File: src/rtl/serial_add_pkg.sv
// Shared types for the bit-serial adder/subtractor.
package serial_add_pkg;

   typedef enum logic [1:0] {
      IDLE = 2'b00,
      RUN  = 2'b01,
      DONE = 2'b10
   } state_t;

endpackage

File: src/rtl/serial_add_fa_cell.sv
// Combinational full adder built from two half-adder stages and an OR.
module fa_cell (
   input  logic a,
   input  logic b,
   input  logic cin,
   output logic s,
   output logic cout
);

   logic p;
   logic g_ab;
   logic g_pc;

   assign p    = a ^ b;
   assign g_ab = a & b;
   assign s    = p ^ cin;
   assign g_pc = p & cin;
   assign cout = g_ab | g_pc;

endmodule

File: src/rtl/serial_add.sv
// Bit-serial adder/subtractor: one full-adder cell, LSB first, start/busy/done handshake.
//
// state | meaning
// IDLE  | waiting for start
// RUN   | one result bit per clock, WIDTH clocks
// DONE  | one-cycle done pulse, outputs freshly loaded; start here chains the next operation
module serial_add
   import serial_add_pkg::*;
#(
   parameter int WIDTH = 8
) (
   input  logic             clk,
   input  logic             rst_n,
   input  logic             start,
   input  logic             sub,
   input  logic [WIDTH-1:0] a,
   input  logic [WIDTH-1:0] b,
   input  logic             cin,
   output logic             busy,
   output logic             done,
   output logic [WIDTH-1:0] s,
   output logic             cout,
   output logic             ovf
);

   localparam int CNT_W = $clog2(WIDTH);

   state_t             state_q;
   state_t             state_d;
   logic [WIDTH-1:0]   op_a_q;
   logic [WIDTH-1:0]   op_b_q;
   logic [WIDTH-2:0]   sum_q;
   logic [WIDTH-1:0]   sum_next;
   logic               carry_q;
   logic [CNT_W-1:0]   cnt_q;
   logic [WIDTH-1:0]   s_q;
   logic               cout_q;
   logic               ovf_q;
   logic               fa_s;
   logic               fa_cout;
   logic               load;
   logic               last;
   logic               c_msb;

   fa_cell u_fa (
      .a    (op_a_q[0]),
      .b    (op_b_q[0]),
      .cin  (carry_q),
      .s    (fa_s),
      .cout (fa_cout)
   );

   assign load     = start && ((state_q == IDLE) || (state_q == DONE));
   assign last     = (state_q == RUN) && (cnt_q == CNT_W'(WIDTH - 1));
   assign sum_next = {fa_s, sum_q};
   // On the last bit the carry register holds the carry into the MSB.
   assign c_msb    = carry_q;

   always_ff @(posedge clk or negedge rst_n) begin
      if (!rst_n) begin
         state_q <= IDLE;
      end else begin
         state_q <= state_d;
      end
   end

   always_comb begin
      state_d = state_q;
      case (state_q)
         IDLE:    if (start) state_d = RUN;
         RUN:     if (last)  state_d = DONE;
         DONE:    state_d = start ? RUN : IDLE;
         default: state_d = IDLE;
      endcase
   end

   always_ff @(posedge clk or negedge rst_n) begin
      if (!rst_n) begin
         op_a_q  <= '0;
         op_b_q  <= '0;
         sum_q   <= '0;
         carry_q <= 1'b0;
         cnt_q   <= '0;
         s_q     <= '0;
         cout_q  <= 1'b0;
         ovf_q   <= 1'b0;
      end else if (load) begin
         op_a_q  <= a;
         op_b_q  <= b ^ {WIDTH{sub}};
         carry_q <= sub ? ~cin : cin;
         cnt_q   <= '0;
      end else if (state_q == RUN) begin
         op_a_q  <= op_a_q >> 1;
         op_b_q  <= op_b_q >> 1;
         sum_q   <= sum_next[WIDTH-1:1];
         carry_q <= fa_cout;
         if (last) begin
            s_q    <= sum_next;
            cout_q <= fa_cout;
            ovf_q  <= c_msb ^ fa_cout;
         end else begin
            cnt_q  <= cnt_q + 1'b1;
         end
      end
   end

   assign busy = (state_q == RUN);
   assign done = (state_q == DONE);
   assign s    = s_q;
   assign cout = cout_q;
   assign ovf  = ovf_q;

endmodule

File: config.mk
export PLATFORM = ihp-sg13g2
export DESIGN_NAME = serial_add
export DESIGN_NICKNAME = d
export VERILOG_FILES = /design/src/rtl/serial_add_pkg.sv /design/src/rtl/serial_add_fa_cell.sv /design/src/rtl/serial_add.sv
export SDC_FILE = /design/constraint.sdc
export NUM_CORES = 1
export LEC_CHECK = 0
export ABC_AREA = 0
export BUFFER_PORTS_ARGS = -buffer_cell sg13g2_buf_2
export CORE_MARGIN = 30
export CORE_UTILIZATION = 39
export CTS_CLUSTER_DIAMETER = 50
export DETAILED_ROUTE_END_ITERATION = 6
export SLEW_MARGIN = 0
export SYNTH_ARGS = -nofsm -noshare
export SYNTH_HDL_FRONTEND = slang
export SYNTH_SLANG_ARGS = --single-unit
File: constraint.sdc
create_clock -name clk -period 0.9 [get_ports clk]
set_input_delay 0.18 -clock clk [delete_from_list [all_inputs] [get_ports clk]]
set_output_delay 0.18 -clock clk [all_outputs]
set_load 0.02 [all_outputs]
File: ihp-sg13g2_excerpts/config.mk
# Excerpt of ihp-sg13g2/config.mk
# A value set with ?= is a default, which the design's own settings replace.
export DONT_USE_CELLS += \
sg13g2_lgcp_1 \
sg13g2_sighold \
sg13g2_slgcp_1 \
sg13g2_dfrbp_2
export IO_PLACER_V ?= Metal2
export IO_PLACER_H ?= Metal3
export CORE_MARGIN ?= 17.5
export PLACE_DENSITY ?= 0.65
export MIN_ROUTING_LAYER    ?= Metal2
export MAX_ROUTING_LAYER    ?= Metal5
File: ihp-sg13g2_excerpts/tech.lef
# Excerpt of ihp-sg13g2/lef/sg13g2_tech.lef
LAYER Metal2
  TYPE ROUTING ;
  DIRECTION VERTICAL ;
  PITCH 0.48 ;
  WIDTH 0.20 ;
END Metal2
LAYER Metal3
  TYPE ROUTING ;
  DIRECTION HORIZONTAL ;
  PITCH 0.42 ;
  WIDTH 0.20 ;
END Metal3
LAYER Metal4
  TYPE ROUTING ;
  DIRECTION VERTICAL ;
  PITCH 0.48 ;
  WIDTH 0.20 ;
END Metal4
LAYER Metal5
  TYPE ROUTING ;
  DIRECTION HORIZONTAL ;
  PITCH 0.42 ;
  WIDTH 0.20 ;
END Metal5
# Excerpt of ihp-sg13g2/lef/sg13g2_stdcell.lef
SITE CoreSite
  CLASS CORE ;
  SIZE 0.48 BY 3.78 ;
END CoreSite
File: ihp-sg13g2_excerpts/setRC.tcl
# Excerpt of ihp-sg13g2/setRC.tcl
# kohm/um and pF/um, for estimates until the routed wires are extracted.
set_layer_rc -layer Metal2 -resistance 2.53519E-03 -capacitance 1.69121E-04
set_layer_rc -layer Metal3 -resistance 1.54329E-03 -capacitance 1.82832E-04
set_layer_rc -layer Metal4 -resistance 6.31424E-04 -capacitance 1.66454E-04
set_layer_rc -layer Metal5 -resistance 6.84051E-04 -capacitance 8.57431E-05
set_wire_rc -signal -resistance 2.07259E-03 -capacitance 1.73072E-04
set_wire_rc -clock -resistance 2.48603E-03 -capacitance 1.44812E-04
File: ihp-sg13g2_excerpts/cells.lib
/* Parts of the Liberty data used for synthesis and timing (excerpt, values as in the source).
   Cells: for some kinds of gate, the type with the most total area after synthesis. Some cells of
   the worst setup path after layout are included. Delay tables are given for some arcs of that
   path. Other cells, attributes and tables are omitted. */
/* ihp-sg13g2/lib/sg13g2_stdcell_typ_1p20V_25C.lib */
library (sg13g2_stdcell_typ_1p20V_25C) {
  delay_model : table_lookup;
  capacitive_load_unit (1,pf);
  leakage_power_unit : "1pW";
  time_unit : "1ns";
  voltage_unit : "1V";
  input_threshold_pct_fall : 50;
  input_threshold_pct_rise : 50;
  nom_temperature : 25;
  nom_voltage : 1.2;
  output_threshold_pct_fall : 50;
  output_threshold_pct_rise : 50;
  slew_lower_threshold_pct_fall : 20;
  slew_lower_threshold_pct_rise : 20;
  slew_upper_threshold_pct_fall : 80;
  slew_upper_threshold_pct_rise : 80;
  operating_conditions (sg13g2_stdcell_typ_1p20V_25C) {
    process : 1;
    temperature : 25;
    voltage : 1.2;
  }
  lu_table_template (TIMING_DELAY_7x7ds1) {
    variable_1 : input_net_transition;
    variable_2 : total_output_net_capacitance;
  }
  cell (sg13g2_buf_4) {
    area : 14.5152;
    pin (X) {
      direction : "output";
      function : "A";
      timing () {
        related_pin : "A";
        timing_sense : positive_unate;
        timing_type : combinational;
        cell_rise (TIMING_DELAY_7x7ds1) {
          index_1 ("0.0186, 0.0966, 0.174, 0.3294, 0.6408, 1.263, 2.5074");
          index_2 ("0.001, 0.0936, 0.156, 0.2592, 0.432, 0.72, 1.2");
          values ( \
            "0.0708627, 0.146472, 0.190494, 0.262318, 0.382614, 0.582578, 0.915767", \
            "0.112562, 0.189354, 0.233147, 0.305124, 0.425221, 0.625319, 0.958699", \
            "0.142069, 0.221334, 0.264958, 0.336668, 0.456993, 0.657009, 0.989728", \
            "0.186016, 0.270647, 0.313167, 0.384914, 0.504516, 0.704125, 1.03711", \
            "0.250398, 0.343617, 0.387176, 0.458528, 0.576566, 0.774763, 1.10751", \
            "0.343592, 0.452729, 0.497676, 0.567669, 0.685707, 0.882699, 1.21466", \
            "0.476174, 0.609273, 0.659483, 0.731131, 0.84833, 1.04444, 1.3752" \
          );
        }
      }
    }
    pin (A) {
      direction : "input";
      capacitance : 0.00370215;
    }
  }
  cell (sg13g2_dfrbpq_1) {
    area : 48.9888;
    cell_leakage_power : 510.516;
    pin (Q) {
      direction : "output";
      function : "IQ";
    }
    pin (CLK) {
      direction : "input";
      capacitance : 0.00276968;
    }
    pin (D) {
      direction : "input";
      capacitance : 0.00141962;
    }
    pin (RESET_B) {
      direction : "input";
      capacitance : 0.00508666;
    }
    ff (IQ,IQN) {
      clear : "RESET_B'";
      clocked_on : "CLK";
      next_state : "D";
    }
  }
  cell (sg13g2_mux2_1) {
    area : 18.144;
    cell_leakage_power : 246.339;
    pin (X) {
      direction : "output";
      function : "(!S*A0)+(S*A1)";
    }
    pin (A0) {
      direction : "input";
      capacitance : 0.00278055;
    }
    pin (A1) {
      direction : "input";
      capacitance : 0.00288461;
    }
    pin (S) {
      direction : "input";
      capacitance : 0.00505031;
    }
  }
  cell (sg13g2_nand2_2) {
    area : 10.8864;
    pin (Y) {
      direction : "output";
      function : "!(A*B)";
      timing () {
        related_pin : "A";
        timing_sense : negative_unate;
        timing_type : combinational;
        cell_fall (TIMING_DELAY_7x7ds1) {
          index_1 ("0.0186, 0.0966, 0.174, 0.3294, 0.6408, 1.263, 2.5074");
          index_2 ("0.001, 0.0468, 0.078, 0.1296, 0.216, 0.36, 0.6");
          values ( \
            "0.027759, 0.128487, 0.194985, 0.3049, 0.488909, 0.795165, 1.30555", \
            "0.0486642, 0.169885, 0.237191, 0.347275, 0.531201, 0.837848, 1.34838", \
            "0.0604594, 0.205843, 0.277278, 0.388975, 0.572965, 0.879277, 1.39052", \
            "0.0763355, 0.262417, 0.345925, 0.467489, 0.655471, 0.962134, 1.4726", \
            "0.099341, 0.346731, 0.452737, 0.598365, 0.809961, 1.12933, 1.64114", \
            "0.131764, 0.467953, 0.607116, 0.796369, 1.05556, 1.42464, 1.97195", \
            "0.178595, 0.631576, 0.82412, 1.07624, 1.41814, 1.88283, 2.53313" \
          );
        }
      }
    }
    pin (A) {
      direction : "input";
      capacitance : 0.00559162;
    }
    pin (B) {
      direction : "input";
      capacitance : 0.00571313;
    }
  }
  cell (sg13g2_o21ai_1) {
    area : 9.072;
    cell_leakage_power : 126.64;
    pin (Y) {
      direction : "output";
      function : "!((A1+A2)*B1)";
    }
    pin (A1) {
      direction : "input";
      capacitance : 0.00337155;
    }
    pin (A2) {
      direction : "input";
      capacitance : 0.0033406;
    }
    pin (B1) {
      direction : "input";
      capacitance : 0.00320963;
    }
  }
}
# Word-level counts from Yosys, hierarchy flattened
# Index checks and enable logic that the tools add are counted.
# totals
reg_bits	39
latchBits	0
ram_bits	0
rom_bits	0
in_bits	21
output_inout_bits	12
wordCells	48
n_memories	0
# op_classes
addsub	1
multipliers	0
div_mod_pow	0
order_cmp	0
eq_ne	6
n_shift	0
n_mux	14
n_bitwise	9
n_reduce_logical	9
# ops
cell	count
$mux 8	4
$mux 3	3
$xor 8x8->8	1
$pmux 2 s3	1
$reduce_and 2->1	3
$mux 1	4
$mux 2	2
$ne 2x2->1 const B	2
$add 3x1->3 const B	1
$eq 3x3->1 const B	1
$reduce_and 3->1	1
$xor 1x1->1	3
$and 1x1->1	2
$eq 2x1->1 const B	1
$eq 2x2->1 const B	1
$logic_and 1x1->1	2
$logic_not 2->1	1
$ne 2x1->1 const B	1
$not 1->1	2
$reduce_bool 2->1	1
$logic_or 1x1->1	1
$or 1x1->1	1

# Longest topological paths before layout
# depth
depth_word	5
depth_mapped	5
ltp_nobuf	5

# Cells and area by module
# From an unflattened synthesis, not the netlist that was laid out.
# unflattened
hier_cells	136
area_unflattened_um2	3256.8
# modules_own_cells
module	n_inst	cells_per_inst	area_per_inst_um2	seq_area_each_um2
serial_add	1	131	3204.2	1910.6
fa_cell	1	5	52.6	0.0

# Least setup slack after synthesis
# No wires, ideal clock.
# synth_timing
kind	flip-flop to flip-flop
start	reg cnt_q[0]
end	reg ovf_q (netlist: ovf)
setup_ps	122
t_arrival_ps	711
t_required_ps	778
setup_slack_ps	67
stages_incl_launch_ff	5
n_path_buf	0
synth_period_minus_slack_ps	833
cell_sequence	dfrbpq_1 > and3_1 > nand2_2 > inv_4 > mux2_1
# synth_between
elab_chain_len	3
# synth_rtl
item	line_no	text
start, declared	serial_add.sv:35	logic [CNT_W-1:0] cnt_q;
start signal, assigned	serial_add.sv:102	cnt_q <= cnt_q + 1'b1;
$eq 3x3->1	serial_add.sv:54	assign last = (state_q == RUN) && (cnt_q == CNT_W'(WIDTH - 1));
$logic_and 1x1->1	serial_add.sv:54	
$reduce_and 3->1 (no line)	n/a	
end signal, assigned	serial_add.sv:100	ovf_q <= c_msb ^ fa_cout;
end, declared	serial_add.sv:38	logic ovf_q;
# Every way passes these cells.
# A chain may end at the register's enable or synchronous reset.

# Worst setup path in the final report
# layout_timing
start	reg state_q[1]
end	reg s_q[4] (netlist: s[4])
# layout_between
elab_chain_len	5
elab_cells_between_ends	8
cone_classes	eq/ne: 2; bitwise: 1; reduce/logical: 5
# layout_rtl
item	line_no	text
start, declared	serial_add.sv:28	state_t state_q;
start signal, assigned	serial_add.sv:63	state_q <= state_d;
$eq 2x2->1 / $logic_not 2->1 (equally long branches)	serial_add.sv:53	assign load = start && ((state_q == IDLE) || (state_q == DONE));
$logic_or 1x1->1	serial_add.sv:53	
$logic_and 1x1->1	serial_add.sv:53	
$not 1->1 (no line)	n/a	
$reduce_and 3->1 (no line) *	n/a	
end signal, assigned	serial_add.sv:98	s_q <= sum_next;
end, declared	serial_add.sv:36	logic [WIDTH-1:0] s_q;
# Mark *: on every way between the ends. The rest lies on a longest branch, timed or not.

# Cells and area after synthesis, for the excerpt's cell types
# synth_cell_usage
cell_type	count	total_area_um2
dfrbpq_1	39	1910.6
mux2_1	19	344.7
o21ai_1	18	163.3
nand2_2	2	21.8
buf_4	1	14.5
other types (21)	71	692.6
all cells	150	3147.5

# Cell delays on the worst setup path of the routed design
# With extracted wires. A load is pins plus wire; the timer also models wire resistance, so a delay can differ from the table's value at that load.
# layout_launch
kind	flip-flop to flip-flop
launch_clock_arrival_ns	0.2276
# layout_arcs
cell_type	arc	edge_in_out	input_wire_delay_ns	input_slew_ns	fanout	output_load_pF	arc_delay_ns
dfrbpq_1	CLK->Q	rise->fall	0.0000	0.0449	2	0.0075	0.1830
nand2b_2	A_N->Y	fall->fall	0.0001	0.0322	2	0.0151	0.1229
inv_4	A->Y	fall->rise	0.0001	0.0605	2	0.0234	0.0443
buf_4	A->X	rise->rise	0.0003	0.0370	6	0.0301	0.1044
nand2_2	A->Y	rise->fall	0.0001	0.0457	2	0.0234	0.0876
buf_8	A->X	fall->fall	0.0002	0.0821	8	0.0450	0.1088
mux2_1	S->X	fall->rise	0.0006	0.0330	1	0.0032	0.1284
# layout_capture
t_arrival_ns	1.0084
t_required_ns	1.0065
setup_slack_ns	-0.0019

==> tab_implementation.tex <==
\begin{tabular}{lr}
\hline
Metric & Value \\
\hline
\multicolumn{2}{l}{\textbf{Status}} \\
\quad Status & complete, but fails checks \\
\quad Failing checks & negative setup slack \\
\multicolumn{2}{l}{\textbf{Route}} \\
\quad Remaining DRCs & 0 \\
\quad Detail-routed net length per standard cell & 28.3 µm \\
\quad Via count & 1,259 \\
\quad Remaining antenna violation count & 0 \\
\quad Detailed Routing Iterations Pass 1 & 4 \\
\quad First-iteration detailed-routing DRC count & 62 \\
\quad Drt via density & 6.05 \\
\quad Total wire length & 5880 µm \\
\multicolumn{2}{l}{\textbf{Timing}} \\
\quad Post-route fraction of the period consumed by the critical path & 100\% \\
\quad Endpoints failing hold & 0 \\
\quad Minimum clock period after layout & 0.902 ns \\
\quad Slew of the pin with the lowest slew margin & between 0.2 and 0.25 ns \\
\quad Finish-stage setup viols & 2 \\
\quad Worst slew margin relative to its limit & 90.1\% \\
\quad Setup skew after layout & between 0.006 and 0.007 ns \\
\quad Final worst-path setup slack & -0.00187 ns \\
\quad Pins over their fanout limit & 0 \\
\quad Unrepaired setup endpoints after global routing & true \\
\quad Maximum clock rate & 1110 MHz \\
\quad Number of max-slew violations in the final report & 0 \\
\multicolumn{2}{l}{\textbf{Critical path}} \\
\quad Cells along the critical path & nand2b\_2, inv\_4, buf\_4, nand2\_2, buf\_8, mux2\_1 \\
\quad Register-to-register path setup slack & -0.002 ns \\
\quad Worst path slowest cell & sg13g2\_dfrbpq\_1 \\
\quad Worst reg-to-reg path cell count & 6 \\
\quad Worst reg2reg path startpoint & state\_q[1] \\
\quad Arrival time at the worst endpoint & 1.01 ns \\
\quad Category of the most critical setup path & flip-flop to flip-flop \\
\quad Type of origin of the critical path & flip-flop \\
\quad Critical path capture point & s[4] \\
\quad Critical path capture point type & flip-flop \\
\quad CP Max Fanout & 8 \\
\quad Worst setup path start & state\_q[1] \\
\quad RR Endpoint & s[4] \\
\quad Crit-path max cell delay & 0.18 ns \\
\quad Required arrival time at the worst endpoint & 1.01 ns \\
\multicolumn{2}{l}{\textbf{Power}} \\
\quad Power density cells & 1790 nW/µm² \\
\quad Sequential Power Share & 55.5\% \\
\quad Static leakage & 0.271 µW \\
\quad Net Sw Frac & 25.4\% \\
\quad Fraction of power consumed by the clock network & between 10\% and 20\% \\
\quad Total internal power & a little over 5000 µW \\
\quad Worst vdd ir & 0.00916 V \\
\quad Combinational cell fraction of total power & approximately a third \\
\quad Power dissipated by switching net loads & $\sim$1800 µW \\
\multicolumn{2}{l}{\textbf{Place}} \\
\quad IO Port Bufs & 32 \\
\quad Area after detailed placement & 3570 µm² \\
\quad Final weighted congestion in routability-driven placement & 0.509 \\
\quad Post-place setup slack & 0.0330 ns \\
\quad Half-perimeter wire length of the detailed placement result & 4440 µm \\
\multicolumn{2}{l}{\textbf{Logic synthesis}} \\
\quad Per-instance average area after synthesis & 21.0 µm² \\
\quad Number of flip-flops and latches in the synthesized netlist & 39 \\
\quad Cell count after synthesis & 150 \\
\quad Netlist cell types & 26 \\
\quad Yosys warning count & 1 \\
\quad Syn\_nets & approximately 170 \\
\quad Summed instance area of the synthesized netlist & roughly 3100 µm² \\
\quad Register area share after synthesis & 60.7\% \\
\multicolumn{2}{l}{\textbf{Floorplanning}} \\
\quad Die Area & 22,500 µm² \\
\quad Starting Density & between 40 and 50\% \\
\quad Row cnt & 23 \\
\quad Tap Count & 0 \\
\quad Placeable core region & 7760 µm² \\
\quad Die Y-Extent & 150 µm \\
\quad I/O Pins & 33 \\
\quad Die boundary width & roughly 150 µm \\
\multicolumn{2}{l}{\textbf{Global route}} \\
\quad Number of global-route vias before repair & 1,373 \\
\quad Routing usage on Metal4 & 0.0619\% \\
\quad Most congested layer reported by global routing & Metal2 \\
\quad Initial antenna violation count & 0 \\
\quad Sum of overflow across all layers after global routing & 0 \\
\quad GRT Util Overall & roughly 3.7\% \\
\quad Maximum number of pins on one net before global-route repair & 9 \\
\quad Metal2 Resource Use GR & under 10\% \\
\quad Wire length of the first global-routing pass & 8860 µm \\
\quad Metal3 layer usage reported by global route & about 6.4\% \\
\multicolumn{2}{l}{\textbf{Layout}} \\
\quad Non-Filler Cell Area, Final & slightly below 4000 µm² \\
\quad Number of filler cells placed in the layout & 434 \\
\quad Number of nets in the final layout & 230 \\
\quad Most frequent cells in the layout & 38 x sg13g2\_dfrbpq\_1, 36 x sg13g2\_buf\_2, 19 x sg13g2\_mux2\_1 \\
\quad Share of layout cells above drive strength 1 & 29.8\% \\
\quad Total area of multi-input combinational cells & approximately 1100 µm² \\
\quad Number of diodes & 0 \\
\quad Flip-flop and latch area & 1910 µm² \\
\quad Layout area overhead & 22.8\% \\
\quad Most frequent standard cell in the layout excluding fill and tap cells & sg13g2\_dfrbpq\_1 \\
\multicolumn{2}{l}{\textbf{Clock tree}} \\
\quad Clock tree from TritonCTS & done \\
\quad Number of hold buffers added after cts & 0 \\
\quad CTS clock-pin slew for the worst setup and hold paths & approximately 0.040 ns \\
\quad Library cell used as clock root buffer & sg13g2\_buf\_4 \\
\quad Sinks on Clock Net & 39 \\
\quad Number of H-tree levels & 3 \\
\quad Number of buffers inserted during clock tree synthesis & 9 \\
\quad Clock buffer depth & 2 \\
\quad Skew-Pair Late Insertion Delay & 0.23 ns \\
\multicolumn{2}{l}{\textbf{Job}} \\
\quad \# Max-Cap Violations & 0 \\
\multicolumn{2}{l}{\textbf{Worst hold path}} \\
\quad Hold Crit Class & input pin to flip-flop \\
\hline
\end{tabular}
state kept, by name, summed over array words and instances, names as in the netlist:
| register | flops |
|---|---|
| cout | 1 |
| c_msb | 1 |
| state_q | 2 |
| op_a_q | 8 |
| cnt_q | 3 |
| sum_q | 7 |
| ovf | 1 |
| op_b_q | 8 |
| s | 8 |
cells by family after synthesis:
family,count (synthesis),share of synthesized area (%)
flip-flops,39,60.7
multiplexers,19,11.0
buffers and inverters,24,5.36
AND/OR/NAND/NOR,22,6.98
XOR/XNOR,11,5.07
AO/OA/AOI/OAI,35,10.9
power groups by stage:
stage / clock network (µW) / logic (µW) / registers (µW)
after global routing: 838 / 2490 / 3900
final: 753 / 2320 / 3840
after global placement: 0 / 1910 / 3840
after floorplan: 0 / 1250 / 3900
after detailed placement: 0 / 1980 / 3870
after CTS: 774 / 2110 / 3840
area by class of cell:
| class | count | area share (%) |
|---|---|---|
| flip-flops and latches | 39 | 49.5 |
| inverters | 17 | 2.67 |
| clock buffers | 9 | 3.38 |
| repair buffers | 55 | 16.4 |
| multi-input cells | 87 | 27.9 |
| clock inverters | 1 | 0.141 |
synthesized netlist by cell type:
cell / number / area [µm²]
sg13g2_o21ai_1: 18 / 163
sg13g2_xnor2_1: 3 / 43.5
sg13g2_nor2_1: 1 / 7.26
sg13g2_and4_1: 1 / 14.5
sg13g2_a22oi_1: 13 / 141
sg13g2_a21o_1: 1 / 12.7
sg13g2_inv_4: 1 / 10.9
sg13g2_nand2_1: 3 / 21.8
sg13g2_or3_1: 1 / 12.7
sg13g2_nor3_1: 1 / 9.07
sg13g2_nor4_1: 1 / 10.9
sg13g2_xor2_1: 8 / 116
sg13g2_nand3_1: 5 / 45.4
sg13g2_buf_2: 6 / 54.4
sg13g2_nor2b_1: 2 / 18.1
sg13g2_nand2_2: 2 / 21.8
sg13g2_inv_1: 15 / 81.6
sg13g2_mux2_1: 19 / 345
sg13g2_inv_2: 1 / 7.26
sg13g2_dfrbpq_1: 39 / 1910
sg13g2_nand3b_1: 1 / 12.7
sg13g2_a21oi_1: 3 / 27.2
sg13g2_buf_4: 1 / 14.5
sg13g2_and3_1: 1 / 12.7
sg13g2_nand2b_2: 1 / 14.5
sg13g2_nand2b_1: 2 / 18.1
what timing repair did:
| action | 4_1_cts | 5_1_grt |
|---|---|---|
| resized for setup | 7 | 8 |
| setup endpoints to repair | 1 | 25 |
| cloned | 0 | 0 |
| setup buffers | 2 | 3 |
| pin swaps | 0 | 1 |
worst max-delay path: cells and delay by family (launching register included):
kind | cells | cell delay (ns)
buffers and inverters | 3 | 0.25
AND/OR/NAND/NOR | 2 | 0.21
flip-flops | 1 | 0.18
multiplexers | 1 | 0.13
how the worst min path moves through the flow:
stage                     startpoint  cells past startpoint         to
after floorplan            op_b_q[7]                      2  op_b_q[7]
after global placement     op_b_q[7]                      2  op_b_q[7]
after detailed placement   op_b_q[7]                      2  op_b_q[7]
after CTS                       a[7]                      3  op_a_q[7]
after global routing            a[7]                      3  op_a_q[7]
final                           a[7]                      3  op_a_q[7]
layer usage:
layer   part of all wire (%)  wire length [µm]
Metal3                    49              2870
Metal5                     0                 0
Metal2                    50              2960
Metal4                  0.83                49
stage by stage:
step / setup TNS (ns) / util [%] / power, µW / hold slack, ns / cells
after global routing: -0.368 / 49.8 / 7230 / 0.113 / 208
after global placement: 0 / 46.0 / 5750 / 0.279 / 193
final: -0.00340 / 49.8 / 6910 / 0.113 / 208
after detailed placement: 0 / 46.0 / 5840 / 0.289 / 193
after floorplan: 0 / - / 5150 / 0.266 / 150
after CTS: -0.00416 / 48.4 / 6730 / 0.0998 / 205
No activity file was read; power rests on OpenSTA's default activity.
